$ cat config.mk
export PLATFORM = ihp-sg13g2
export DESIGN_NAME = bt656_rx
export DESIGN_NICKNAME = d
export VERILOG_FILES = /design/src/rtl/bt656_pkg.sv /design/src/rtl/bt656_trs_detect.sv /design/src/rtl/bt656_rx.sv
export SDC_FILE = /design/constraint.sdc
export NUM_CORES = 1
export LEC_CHECK = 0
export ABC_AREA = 1
export CAP_MARGIN = 20
export CORE_ASPECT_RATIO = 0.5
export CORE_UTILIZATION = 40
export CTS_BUF_LIST = sg13g2_buf_4 sg13g2_buf_8 sg13g2_buf_16
export CTS_CLUSTER_DIAMETER = 50
export DETAILED_ROUTE_END_ITERATION = 8
export DONT_BUFFER_PORTS = 1
export PLACE_DENSITY = 0.64
export SLEW_MARGIN = 0
export SYNTH_ARGS = -nofsm -noshare
export SYNTH_HDL_FRONTEND = slang
export SYNTH_HIERARCHICAL = 1
export SYNTH_SLANG_ARGS = --single-unit
$ cat constraint.sdc
create_clock -name clk -period 2.6 [get_ports clk]
set_clock_uncertainty 0.15 [all_clocks]
set_input_delay 0.13 -clock clk [delete_from_list [all_inputs] [get_ports clk]]
set_output_delay 0.13 -clock clk [all_outputs]
set_load 0.01 [all_outputs]
$ cat src/rtl/bt656_pkg.sv
// Shared definitions for the BT.656 receive path.
// TRS constants, XY field layout, parity check and state enums.
package bt656_pkg;

    localparam logic [7:0] TRS_FF = 8'hFF;
    localparam logic [7:0] TRS_00 = 8'h00;

    localparam int XY_ONE = 7;
    localparam int XY_F   = 6;
    localparam int XY_V   = 5;
    localparam int XY_H   = 4;

    typedef enum logic [1:0] {
        PH_CB,
        PH_Y0,
        PH_CR,
        PH_Y1
    } phase_e;

    typedef enum logic [1:0] {
        DET_SRCH,
        DET_G1,
        DET_G2,
        DET_XY
    } det_state_e;

    // True when the XY word has its marker bit set and consistent protection bits
    function automatic logic xy_ok(input logic [7:0] xy);
        logic       f;
        logic       v;
        logic       h;
        logic [3:0] p;
        f = xy[XY_F];
        v = xy[XY_V];
        h = xy[XY_H];
        p = {v ^ h, f ^ h, f ^ v, f ^ v ^ h};
        return xy[XY_ONE] && (xy[3:0] == p);
    endfunction

endpackage

$ cat src/rtl/bt656_trs_detect.sv
// FF 00 00 XY preamble tracker with XY protection check.
// Results are registered so they line up with the delayed data byte.
module bt656_trs_detect
    import bt656_pkg::*;
(
    input  logic       clk,
    input  logic       rst,
    input  logic [7:0] din,
    output logic       code_vld,
    output logic       code_err,
    output logic       f,
    output logic       v,
    output logic       h,
    output logic       trs_byte
);

    det_state_e state;
    det_state_e state_nx;
    logic       vld_c;
    logic       err_c;
    logic       trs_c;

    // Detector state register
    always_ff @(posedge clk) begin
        if (rst) state <= DET_SRCH;
        else     state <= state_nx;
    end

    // Preamble sequencing; an FF anywhere in the preamble restarts it
    always_comb begin
        state_nx = DET_SRCH;
        unique case (state)
            DET_SRCH: state_nx = (din == TRS_FF) ? DET_G1 : DET_SRCH;
            DET_G1: begin
                if (din == TRS_FF)      state_nx = DET_G1;
                else if (din == TRS_00) state_nx = DET_G2;
                else                    state_nx = DET_SRCH;
            end
            DET_G2: begin
                if (din == TRS_FF)      state_nx = DET_G1;
                else if (din == TRS_00) state_nx = DET_XY;
                else                    state_nx = DET_SRCH;
            end
            DET_XY:   state_nx = DET_SRCH;
            default:  state_nx = DET_SRCH;
        endcase
    end

    // Classify the current byte: code result and whether it belongs to a TRS
    always_comb begin
        vld_c = 1'b0;
        err_c = 1'b0;
        trs_c = (state != DET_SRCH) || (din == TRS_FF);
        if (state == DET_XY) begin
            vld_c = xy_ok(din);
            err_c = !xy_ok(din);
        end
    end

    // Register the classification alongside the delayed byte
    always_ff @(posedge clk) begin
        if (rst) begin
            code_vld <= 1'b0;
            code_err <= 1'b0;
            f        <= 1'b0;
            v        <= 1'b0;
            h        <= 1'b0;
            trs_byte <= 1'b0;
        end else begin
            code_vld <= vld_c;
            code_err <= err_c;
            f        <= din[XY_F];
            v        <= din[XY_V];
            h        <= din[XY_H];
            trs_byte <= trs_c;
        end
    end

endmodule

$ cat src/rtl/bt656_rx.sv
// BT.656 byte stream to Y/Cb/Cr pixels with line/field tracking.
// Two-stage front end, then one registered decode/output stage.
module bt656_rx
    import bt656_pkg::*;
#(
    parameter int ACTIVE_W = 720,
    parameter int LINE_W   = 10
) (
    input  logic              clk,
    input  logic              rst,
    input  logic [7:0]        td_data,
    output logic [7:0]        pix_y,
    output logic [7:0]        pix_cb,
    output logic [7:0]        pix_cr,
    output logic              pix_valid,
    output logic [LINE_W-1:0] pix_x,
    output logic [LINE_W-1:0] pix_line,
    output logic              field,
    output logic              vblank,
    output logic              hblank,
    output logic              line_start,
    output logic              frame_start,
    output logic              sync_err
);

    localparam logic [LINE_W-1:0] X_LAST = LINE_W'(ACTIVE_W - 1);
    localparam logic [LINE_W-1:0] ONE    = LINE_W'(1);

    logic [7:0]        d_q;
    logic [7:0]        d2;
    logic              code_vld;
    logic              code_err;
    logic              c_f;
    logic              c_v;
    logic              c_h;
    logic              trs_byte;

    logic              active;
    phase_e            phase;
    logic [LINE_W-1:0] x_cnt;
    logic              full;
    logic              ovr;
    logic              blank_seen;
    logic [7:0]        cb_q;
    logic [7:0]        y0_q;
    logic [7:0]        cr_q;

    logic              data_ok;
    logic              emit;
    logic [7:0]        e_y;
    logic [7:0]        e_cr;

    bt656_trs_detect u_det (
        .clk      (clk),
        .rst      (rst),
        .din      (d_q),
        .code_vld (code_vld),
        .code_err (code_err),
        .f        (c_f),
        .v        (c_v),
        .h        (c_h),
        .trs_byte (trs_byte)
    );

    // Input register and delay matching the detector's registered output
    always_ff @(posedge clk) begin
        if (rst) begin
            d_q <= 8'h00;
            d2  <= 8'h00;
        end else begin
            d_q <= td_data;
            d2  <= d_q;
        end
    end

    // Pixel completion: Cr byte emits the even pixel, Y1 the odd one
    always_comb begin
        data_ok = active && !trs_byte && !code_vld && !code_err;
        emit    = 1'b0;
        e_y     = y0_q;
        e_cr    = d2;
        if (data_ok && !full) begin
            if (phase == PH_CR) begin
                emit = 1'b1;
            end else if (phase == PH_Y1) begin
                emit = 1'b1;
                e_y  = d2;
                e_cr = cr_q;
            end
        end
    end

    // Code handling, byte phase tracking, counters and output registers
    always_ff @(posedge clk) begin
        if (rst) begin
            active      <= 1'b0;
            phase       <= PH_CB;
            x_cnt       <= '0;
            full        <= 1'b0;
            ovr         <= 1'b0;
            blank_seen  <= 1'b1;
            cb_q        <= 8'h00;
            y0_q        <= 8'h00;
            cr_q        <= 8'h00;
            pix_y       <= 8'h00;
            pix_cb      <= 8'h00;
            pix_cr      <= 8'h00;
            pix_valid   <= 1'b0;
            pix_x       <= '0;
            pix_line    <= '0;
            field       <= 1'b0;
            vblank      <= 1'b1;
            hblank      <= 1'b1;
            line_start  <= 1'b0;
            frame_start <= 1'b0;
            sync_err    <= 1'b0;
        end else begin
            pix_valid   <= 1'b0;
            line_start  <= 1'b0;
            frame_start <= 1'b0;
            sync_err    <= 1'b0;
            if (code_err) begin
                sync_err <= 1'b1;
            end else if (code_vld) begin
                field  <= c_f;
                vblank <= c_v;
                if (c_v) blank_seen <= 1'b1;
                if (c_h) begin
                    hblank <= 1'b1;
                    active <= 1'b0;
                    if (active && !full) sync_err <= 1'b1;
                end else begin
                    hblank <= 1'b0;
                    if (c_v) begin
                        active <= 1'b0;
                    end else begin
                        active     <= 1'b1;
                        phase      <= PH_CB;
                        x_cnt      <= '0;
                        full       <= 1'b0;
                        ovr        <= 1'b0;
                        line_start <= 1'b1;
                        blank_seen <= 1'b0;
                        if (blank_seen) begin
                            pix_line    <= '0;
                            frame_start <= !c_f;
                        end else begin
                            pix_line <= pix_line + ONE;
                        end
                    end
                end
            end else if (data_ok) begin
                if (full) begin
                    if (!ovr) begin
                        ovr      <= 1'b1;
                        sync_err <= 1'b1;
                    end
                end else begin
                    phase <= phase_e'(phase + 2'd1);
                    if (phase == PH_CB) cb_q <= d2;
                    if (phase == PH_Y0) y0_q <= d2;
                    if (phase == PH_CR) cr_q <= d2;
                end
            end
            if (emit) begin
                pix_valid <= 1'b1;
                pix_y     <= e_y;
                pix_cb    <= cb_q;
                pix_cr    <= e_cr;
                pix_x     <= x_cnt;
                x_cnt     <= x_cnt + ONE;
                if (x_cnt == X_LAST) full <= 1'b1;
            end
        end
    end

endmodule

Word level (Yosys, flattened, before mapping):

Index checks and enable logic that the tools add are counted.
Widths: inputs -> output; s select.

* add/sub/neg operators: 3
* eq/ne operators: 15
* multiplexer cells: 51
* bitwise operators: 11
* reduce and logical (&&, ||, !) cells: 31

Operators by type and width (count)
* $mux 10: 6
* $mux 8: 6
* $mux 1: 29
* $reduce_and 5->1: 5
* $add 10x1->10 const B: 2
* $mux 2: 9
* $eq 10x10->1 const B: 1
* $ne 2x2->1 const B: 5
* $eq 2x2->1 const B: 4
* $eq 8x8->1 const B: 1
* $logic_not 8->1: 1
* $pmux 2 s4: 1
* $reduce_and 4->1: 2
* $reduce_bool 2->1: 4
* $not 1->1: 7
* $logic_and 1x1->1: 6
* $logic_not 1->1: 6
* $reduce_or 6->1: 1
* $eq 2x1->1 const B: 2
* $eq 4x4->1: 1
* $logic_not 2->1: 2
* $xor 1x1->1: 4
* $reduce_or 3->1: 1
* $add 2x1->2 const B: 1
* 4 further kinds: 4

* register bits after elaboration: 115
* input bits: 10
* output and inout bits: 51
* logic and storage cells: 141

Longest topological paths before layout:

Gate-level depths: netlist of run 1.

* word-level depth: 8
* mapped depth: 10
* mapped depth without buffers: 10

Hierarchy:

The synthesis of run 1 kept the hierarchy.

Modules (own cells, without submodules)
* bt656_rx: instances 1, cells each 470, area each 8347.8 um^2, sequential area each 5241.8 um^2
* bt656_trs_detect: instances 1, cells each 61, area each 878.2 um^2, sequential area each 391.9 um^2

Worst setup path before layout of run 1:

OpenSTA, ideal clock, no wires.

* kind: reg2reg
* start: register active
* end: register cr_q[0]
* library setup time: 0.122 ns
* arrival: 1.001 ns
* required time: 2.328 ns
* setup slack: 1.326 ns
* cell stages (with the launch flop): 9
* buffers on the path: 1
* clock period less this slack: 1.274 ns
* path through: dfrbpq_1 -> inv_4 -> nor2_2 -> nand3_1 -> nor2_2 -> nand2_2 -> buf_4 -> o21ai_1 -> a21oi_1

* cells in the longest elaborated chain, start to end: 4

RTL lines
* start, declared: line bt656_rx.sv:38 `logic active;`
* start signal, assigned: line bt656_rx.sv:96 `active <= 1'b0;`
* start signal, assigned: line bt656_rx.sv:130 `active <= 1'b0;`
* start signal, assigned: line bt656_rx.sv:135 `active <= 1'b0;`
* $logic_and 1x1->1 (3 in series): line bt656_rx.sv:78 `data_ok = active && !trs_byte && !code_vld && !code_err;`
* $reduce_and 5->1 (no source line)
* end signal, assigned: line bt656_rx.sv:104 `cr_q <= 8'h00;`
* end signal, assigned: line bt656_rx.sv:162 `if (phase == PH_CR) cr_q <= d2;`
* end, declared: line bt656_rx.sv:46 `logic [7:0] cr_q;`

Every way passes these cells.
A chain may end at the register's enable or synchronous reset.

Worst setup path after layout of run 1:

* start: register u_det.code_err
* end: register x_cnt[2]

* cells in the longest elaborated chain, start to end: 6
* elaborated cells between the ends (all ways): 10
* classes of those cells: 3 x eq/ne; 2 x mux; 5 x reduce/logical

RTL lines
* start, declared: line bt656_trs_detect.sv:10 `output logic code_err,`
* start signal, assigned: line bt656_trs_detect.sv:71 `code_err <= err_c;`
* $logic_not 1->1: line bt656_rx.sv:78
* $logic_and 1x1->1: line bt656_rx.sv:78
* $logic_and 1x1->1: line bt656_rx.sv:82 `if (data_ok && !full) begin`
* $mux 1: line bt656_rx.sv:82
* $ne 2x2->1 (no source line) / $reduce_bool 2->1 (equally long branches)
* $reduce_and 4->1 (no source line)
* end signal, assigned: line bt656_rx.sv:171 `x_cnt <= x_cnt + ONE;`
* end, declared: line bt656_rx.sv:40 `logic [LINE_W-1:0] x_cnt;`

Several ways; a longest one is shown, not always the timed one.

==> run metrics, run 1 <==
status=finished with violations; failing checks=max-fanout violations; final setup fails=0; share of the synthesized area in the top cell type=61.1%; WHS=approximately 0.040 ns; syn_area_per_cell=17.4 um2; synthesized area=9230 um2; fin crit period=roughly 1.8 ns; count leader, synth=dfrbpq_1; Power Total=just over 5 mW; Yosys cell types=30; CP max FO=8; Reg2Reg Depth=8; vias in the first global route=slightly below 4000; R2R setup slack=between 0.7 and 0.8 ns; Synth area leader=dfrbpq_1; synthesized netlist cell count=between 500 and 600; Synth Warn #=4; detailed-route wire length per cell=between 20 and 25 um; VDD IR max=~5.7 mV; HP Class=in2reg; # placed instances=~650; Slew Viols, Final=0; PwrDens=about 430 nW/um2; setup_tns=0 ns; initial antenna violation count=0; htree depth=5; max-fanout violation count=1; clk slew on worst S/H paths=around 0.02 ns; Clock Sinks=about 120; die area=about 36000 um2; fin cells=731; GP Congestion=0.452; vias per cell=between 5 and 6; final design area excluding fillers=~12000 um2; WHS Path Cells=2; Skew-Pair Late Insertion Delay=roughly 0.36 ns; Final ANT Viol Nets=0; starting DRC count in detailed routing=between 150 and 200; Routed WL=15800 um; sequential area share after synthesis=61.1%; Row Count=28; hold_sp=rst; first-pass GRT wire length=25200 um; die height=142 um; layout cell share with drive strength beyond 1=~11%; Cell Area, Placed=9980 um2; total track usage=under 10%; Max Fclk=roughly 550 MHz; crit end category=flip-flop; I/O Buffers=0; DP HPWL=10900 um; maxcap violations=0; fillcell total=roughly 1200; #FFs+latches synth=about 120; Critical Setup Path Class=reg2reg; Pleak=approximately 750 nW; # IOs=61; critical path data arrival time=1.88 ns; r2r endpoint=x_cnt[2]; Tapcells=0; final worst path period share=69.6%; DR DRC count=0; Hold Path Sink=d_q[6]; prevailing post-synth register cell=dfrbpq_1; largest net degree at the start of global routing=57; First-pass DRT Iterations=4; RSZ-0062 raised after global routing=false; Worst EP required=approximately 2.7 ns; top post-synthesis cells by area=dfrbpq_1 61%, a21oi_1 7.9%, o21ai_1 4.2%, nand2_1 4.2%, nor2_1 3.9%; synthesis-to-layout area growth=28.3%; Hold Vio Cnt, Final=0; total CTS buffers=between 40 and 50; initial core utilization=between 40% and 50%; maximum root-to-sink buffer count=3; die width=250 um; Slew HR=about nine tenths; Crit Reg-Reg Startpoint=u_det/code_err; vias post-DR=between 3000 and 4000; core area=around 23000 um2; Startpoint Class=flip-flop; antenna cells=0; Least-Margin Pin Slew=between 0.3 and 0.4 ns; Clock Root Buffer=buf_8; GRT Residual Overflow=0; CTS tree=built; NumNets Final=between 700 and 800; Synth top cells by count=115 x dfrbpq_1, 80 x a21oi_1, 54 x inv_1, 53 x nand2_1, 50 x nor2_1
==> registers in the layout, indices dropped and copies added, names as in the netlist, 2 cells and up <==
name / flops
cb_q: 8
cr_q: 8
d2: 8
d_q: 8
phase: 2
pix_cb: 8
pix_cr: 8
pix_line: 10
pix_x: 10
pix_y: 8
u_det/state: 2
x_cnt: 10
y0_q: 8
==> timing repair <==
item,CTS,global route
gates resized for setup,0,0
setup buffers,0,0
hold endpoints to repair,71,0
hold buffers,13,0
==> layer usage <==
layer   wire, um  share of wire (%)  GRT usage [%]
Metal5         0                  0              0
Metal4       157               0.99         0.0127
Metal2      8500                 54           15.2
Metal3      7170                 45           9.93
==> final cells by class <==
type	count	area, um2	area share [%]
sequential	115	5630	47.6
multi-input combinational	332	2980	25.2
clock buffer	49	1500	12.7
tie	115	835	7.05
timing repair buffer	45	445	3.75
inverter	62	370	3.13
clock inverter	13	70.8	0.598
==> cells in the final DEF, fill, tap and decap left out, types with 13 or more instances in the layout <==
cell type,instances
dfrbpq_1,115
tiehi,115
a21oi_1,80
inv_1,67
nand2_1,53
nor2_1,50
o21ai_1,43
buf_8,33
buf_1,32
nor2b_1,23
buf_16,16
nand3_1,13
dlygate4sd3_1,13
==> worst max path at each step <==
| stage | from | slack, ns | to | depth (start not counted) |
|---|---|---|---|---|
| global placement | active | 0.86 | x_cnt[2] | 9 |
| CTS | rst | 0.35 | pix_x[9] | 6 |
| global route | u_det/code_err | 0.69 | x_cnt[2] | 8 |
| finish | u_det/code_err | 0.79 | x_cnt[2] | 8 |
| floorplan | active | 1.33 | cr_q[0] | 8 |
| detailed placement | u_det/code_err | 0.79 | x_cnt[2] | 8 |
==> power breakdown <==
group / switching [mW] / internal, mW
logic: 0.0562 / 0.0296
registers: 0.00840 / 2.40
clock network: 0.707 / 1.83
total: 0.772 / 4.27
==> metrics by stage <==
step | setup WS (ns) | util (%)
6_report | 0.789 | 52.3
5_1_grt | 0.690 | 52.3
4_1_cts | 0.345 | 51.9
3_5_place_dp | 0.792 | 44.0
3_3_place_gp | 0.856 | 44.0
2_1_floorplan | 1.33 | -
==> critical path: stages (launching register included) <==
cell	delay [ns]
dfrbpq_1	0.21
nor2_2	0.07
nand3_1	0.18
nor2_2	0.25
buf_1	0.21
buf_1	0.19
buf_1	0.20
nand2_1	0.08
a221oi_1	0.13
==> logic make-up after synthesis <==
logic type | count (synthesis) | synth area share, %
AOI/OAI and AO/OA | 136 | 13.8
xor gates and xnor gates | 5 | 0.787
buffers and inverters | 82 | 6.47
DFF | 115 | 61.1
other | 2 | 0.157
and+or+nand+nor | 191 | 17.7
No activity file was read; power rests on OpenSTA's default activity.
==> inputs of run 2 (changes only) <==
clock period = 1.9 ns   (was 2.6 ns; I/O delays follow)
==> run 2 against run 1 <==
Count of clock-buffer cells in the layout unchanged; final cell count up 2.3%; non-clock buffer count up 17; setup slack worse by 0.73 ns; core utilization up 1.1 points; highest routed layer unchanged; routed wire length up 1.0%; via count up 4.5%; hold slack worse by 0.033 ns; fmax down 1.5%; first-iteration DRC count down 11%; the flow still finishes with violations (max-fanout violations).
==> run metrics, run 2 (synthesis results as in run 1) <==
status=finished with violations; failing checks=max-fanout violations; Hold Vio Cnt, Final=0 (unchanged); maximum root-to-sink buffer count=3 (unchanged); htree depth=5 (unchanged); layout cell share with drive strength beyond 1=11.6% (+0.14 points); Max Fclk=544 MHz (-1.5%); critical path data arrival time=1.93 ns (+0.05 ns); GP Congestion=0.452 (about the same); Final ANT Viol Nets=0 (unchanged); die width=250 um (unchanged); most used cell along the critical path=buf_1; total track usage=6.15% (+0.017 points); Metal3 routed WL=7160 um (-0.15%); Routed WL=16000 um (+1.0%); Crit path largest cell delay=0.40 ns (+0.15 ns); maxcap violations=0 (unchanged); CP max FO=8 (unchanged); DR DRC count=0 (unchanged); commonest non-fill, non-tap cells in the layout=115 x dfrbpq_1, 115 x tiehi, 80 x a21oi_1; # IOs=61 (unchanged); final setup fails=0 (unchanged); initial core utilization=40.7% (unchanged); Critical Setup Path Class=reg2reg; PwrDens=571 nW/um2 (+34%); detailed-route wire length per cell=21.4 um (-1.3%); Slew HR=86.6% (-1.4 points); DP HPWL=11100 um (+1.4%); clk slew on worst S/H paths=0.02 ns (about the same); die height=142 um (unchanged); Worst EP required=2.00 ns (-0.67 ns); die area=35600 um2 (unchanged); core area=22700 um2 (unchanged); Clock Sinks=115 (unchanged); vias per cell=5.33 (+2.1%); Slew Viols, Final=0 (unchanged); Least-Margin Pin Slew=0.336 ns (+0.0352 ns); CP cell instances=inv_1, nand3_1, nor2_2, buf_8, buf_1, buf_1, nand2_1, a221oi_1, dlygate4sd3_1; HP Class=in2reg; vias in the first global route=4018 (+2.6%); First-pass DRT Iterations=4 (unchanged); Largest regs=pix_line (10), pix_x (10), x_cnt (10); I/O Buffers=0 (unchanged); Row Count=28 (unchanged); CTS tree=built; GRT Residual Overflow=0 (unchanged); total CTS buffers=49 (unchanged); Startpoint Class=flip-flop; wl on Metal2=8630 um (+1.5%); initial antenna violation count=0 (unchanged); synthesis-to-layout area growth=31.0%; Pleak=737 nW (-1.9%); antenna cells=0 (unchanged); max-fanout violation count=1 (unchanged); Clock Root Buffer=buf_8; Metal4 wire len=201 um (+28%); first-pass GRT wire length=25200 um (+0.23%); Cell Area, Placed=10000 um2 (+0.40%); VDD IR max=8.65 mV (+51%); fin crit period=1.84 ns (+0.0273 ns); NumNets Final=747 (+2.3%); setup_tns=0 ns (unchanged); crit end category=flip-flop; Finished Core Util=53.3% (+1.1 points); final design area excluding fillers=12100 um2 (+2.1%); final worst path period share=96.7% (+27 points); Worst path slowest cell=dlygate4sd3_1; Tapcells=0 (unchanged); starting DRC count in detailed routing=177 (-11%); vias post-DR=3985 (+4.5%); largest net degree at the start of global routing=48 (-16%); Skew-Pair Late Insertion Delay=0.36 ns (about the same)
==> run 2: cell count changes in the layout (fill, tap and decap cells not counted), sizes merged <==
cell,previous run,this run
dlygate4sd3,13,24
buf,81,87
==> run 2: critical path, delay by kind of cell, from the launching register on <==
| kind | cells | cell delay [ns] |
|---|---|---|
| buffers and inverters | 5 | 0.84 |
| AND/OR/NAND/NOR | 3 | 0.39 |
| flip-flops | 1 | 0.20 |
| AO/OA/AOI/OAI | 1 | 0.16 |
==> run 2: worst paths after layout <==
path	start	endpoint	slack (ns)	depth (start not counted)
hold reg to reg	u_det/f	frame_start	0.12	1
setup / recovery	full	x_cnt[2]	0.06	9
hold / removal	rst	d_q[6]	0.007	2
setup reg to reg	full	x_cnt[2]	0.06	9
==> run 2: metrics by stage <==
step	instances	total power, mW	setup slack, ns	hold WS (ns)
after CTS	736	6.93	0.0237	0.000342
final	748	6.90	0.0622	0.00668
after detailed placement	651	3.41	0.173	0.0363
after floorplan	644	3.40	0.626	-0.00228
after global placement	651	3.41	0.250	0.0377
after global routing	748	7.10	-0.00634	0.00417
==> run 2: cell type report <==
cell class / count / area (um2)
Fill cell: 1241 / 10600
Tie cell: 115 / 835
Timing Repair Buffer: 62 / 688
Inverter: 62 / 370
Multi-Input combinational cell: 332 / 2980
Clock inverter: 13 / 70.8
Sequential cell: 115 / 5630
Clock buffer: 49 / 1500
==> run 2: routing by layer <==
layer   part of all wire [%]  GRT usage [%]  vias up
Metal1                     -              -     2162
Metal2                    54           15.0     1773
Metal3                    45           10.2       50
Metal4                   1.3              0        0
Metal5                     0              0        -
==> run 2: report_power, final <==
part	total, mW	switching [mW]	internal [mW]
Clock	3.47	0.962	2.51
Sequential	3.30	0.0114	3.29
Combinational	0.125	0.0767	0.0479
==> run 2: repair_timing <==
action,in CTS,in global routing
setup buffers,0,4
gates resized for setup,0,0
setup endpoints to repair,0,3
endpoints found under the hold margin,79,1
hold buffers,23,1
==> inputs of run 3 (changes only) <==
--- a/constraint.sdc
+++ b/constraint.sdc
@@ -4,2 +4,2 @@
 set_output_delay 0.095 -clock clk [all_outputs]
-set_load 0.01 [all_outputs]
+set_load 0.1 [all_outputs]
==> run 3 against run 2 <==
The flow still finishes with violations (max-fanout violations); global-route usage grew 0.17 points; final cell count grew 3.5%; register-to-register slack gained 0.08 ns; routed wire length grew 2.6%; core utilization grew 0.76 points; clock power is essentially flat; die area is the same; sequential power is essentially flat; total power grew 0.14%; final area grew 1.4%.
==> run metrics, run 3 (synthesis results as in run 1) <==
VDD IR max=8.56 mV (-1.1%); HP Class=in2reg; cell-internal power=5.85 mW (about the same); P_sw=1.06 mW (+1.2%); layout cell share with drive strength beyond 1=11.1% (-0.52 points); initial core utilization=40.7% (unchanged); Flop pwr share=47.8% (about the same); CTS tree=built; post-route setup slack=0.144 ns (+0.0823 ns); starting DRC count in detailed routing=212 (+20%); max-fanout violation count=1 (unchanged); core area=22700 um2 (unchanged); Final ANT Viol Nets=0 (unchanged); synthesis-to-layout area growth=32.8%; vias in the first global route=4167 (+3.7%); final setup fails=0 (unchanged); total CTS buffers=49 (unchanged); footprint of the multi-input gates=2980 um2 (unchanged); # IOs=61 (unchanged); commonest non-fill, non-tap cells in the layout=115 x dfrbpq_1, 115 x tiehi, 80 x a21oi_1; final design area excluding fillers=12300 um2 (+1.4%); post-place setup slack=0.201 ns (+0.0273 ns); Power Total=6.91 mW (+0.14%); Clock power frac=50.5% (+0.2 points); die area=35600 um2 (unchanged); fin crit period=1.76 ns (-0.0823 ns); Worst EP required=2.00 ns (about the same); Row Count=28 (unchanged); maxcap violations=0 (unchanged); largest net degree at the start of global routing=43 (-10%); vias post-DR=3988 (+0.075%); fillcell total=1254 (+1.0%); Cell Area, Placed=10200 um2 (+1.9%); first-pass GRT wire length=26100 um (+3.3%); Slew Viols, Final=0 (unchanged); I/O Buffers=0 (unchanged); Tapcells=0 (unchanged); critical path data arrival time=1.85 ns (-0.08 ns); initial antenna violation count=0 (unchanged); Max Fclk=570 MHz (+4.7%); hold_sp=rst; DR DRC count=0 (unchanged); CP max FO=5 (-3); status=finished with violations; combinational share of power=1.7% (about the same); final worst path period share=92.4% (-4.3 points); Pleak=723 nW (-1.9%); Hold Vio Cnt, Final=0 (unchanged); total track usage=6.32% (+0.17 points); crit end category=flip-flop; die width=250 um (unchanged); GP Congestion=0.452 (about the same); First-pass DRT Iterations=4 (unchanged); PwrDens=564 nW/um2 (-1.3%); setup_tns=0 ns (unchanged); htree depth=5 (unchanged); Crit Reg-Reg Startpoint=u_det/code_err; DP HPWL=11200 um (+1.6%); Critical Setup Path Class=reg2reg; Skew-Pair Late Insertion Delay=0.37 ns (about the same); Sw Share=15.4% (+0.16 points); Finished Core Util=54.1% (+0.76 points); Least-Margin Pin Slew=0.477 ns (+0.141 ns); vias per cell=5.15 (-3.3%); RSZ-0062 raised after global routing=false; detailed-route wire length per cell=21.2 um (-0.89%); Routed WL=16400 um (+2.6%); Startpoint Class=flip-flop; Crit. Startpoint=u_det/code_err; Largest regs=pix_line (10), pix_x (10), x_cnt (10); die height=142 um (unchanged); Slew HR=81.0% (-5.6 points); NumNets Final=773 (+3.5%); failing checks=max-fanout violations; GRT Residual Overflow=0 (unchanged); Clock Sinks=115 (unchanged); register area=5630 um2 (unchanged); maximum root-to-sink buffer count=3 (unchanged); clk slew on worst S/H paths=0.02 ns (about the same); Clock Root Buffer=buf_8; antenna cells=0 (unchanged)
## run 3: cell types whose count changed in the layout (fill, tap and decap cells not counted)
cell / delta
buf_8: -1
buf_1: +27
## run 3: repair_timing
action                                  in CTS  in global routing
hold buffers                                23                  1
endpoints found under the hold margin       77                  3
setup buffers                                0                  3
gates resized for setup                      0                  1
endpoints found under the setup margin       0                  4
## run 3: path summary, 6_finish.rpt
kind	slack, ns	endpoint	cells after the start
hold / removal	0.007	d2[3]	2
hold reg to reg	0.12	frame_start	1
setup reg to reg	0.14	x_cnt[4]	8
setup / recovery	0.14	x_cnt[4]	8
## run 3: final cells by class
| cell class | instances | area share (%) |
|---|---|---|
| clock inverter | 13 | 0.577 |
| multi-input combinational | 332 | 24.3 |
| inverter | 62 | 3.02 |
| clock buffer | 49 | 12.3 |
| sequential | 115 | 46.0 |
| tie | 115 | 6.81 |
| timing repair buffer | 88 | 7.02 |
## run 3: layer usage
layer / track usage (%) / wire length, um
Metal2: 15.6 / 9030
Metal3: 10.3 / 7240
Metal4: 0 / 128
Metal5: 0 / 0
## run 3: power groups by stage
stage / combinational [mW] / sequential [mW] / clock (mW)
floorplan: 0.0766 / 3.32 / 0
global placement: 0.0804 / 3.33 / 0
detailed placement: 0.0808 / 3.33 / 0
CTS: 0.110 / 3.30 / 3.52
global route: 0.137 / 3.30 / 3.66
finish: 0.120 / 3.30 / 3.49
## run 3: through the flow
step	hold WS [ns]	std cells
2_1_floorplan	-0.00228	644
3_3_place_gp	0.0373	678
3_5_place_dp	0.0368	678
4_1_cts	0.00391	763
5_1_grt	0.000240	774
6_report	0.00732	774
## run 3: worst max-delay path, cell delays in order (launching register included)
cell           delay [ns]
dfrbpq_1             0.21
nor2_2               0.08
nand3_1              0.18
nor2_2               0.17
buf_1                0.16
buf_1                0.15
nand3_1              0.09
a21oi_1              0.09
dlygate4sd3_1        0.38
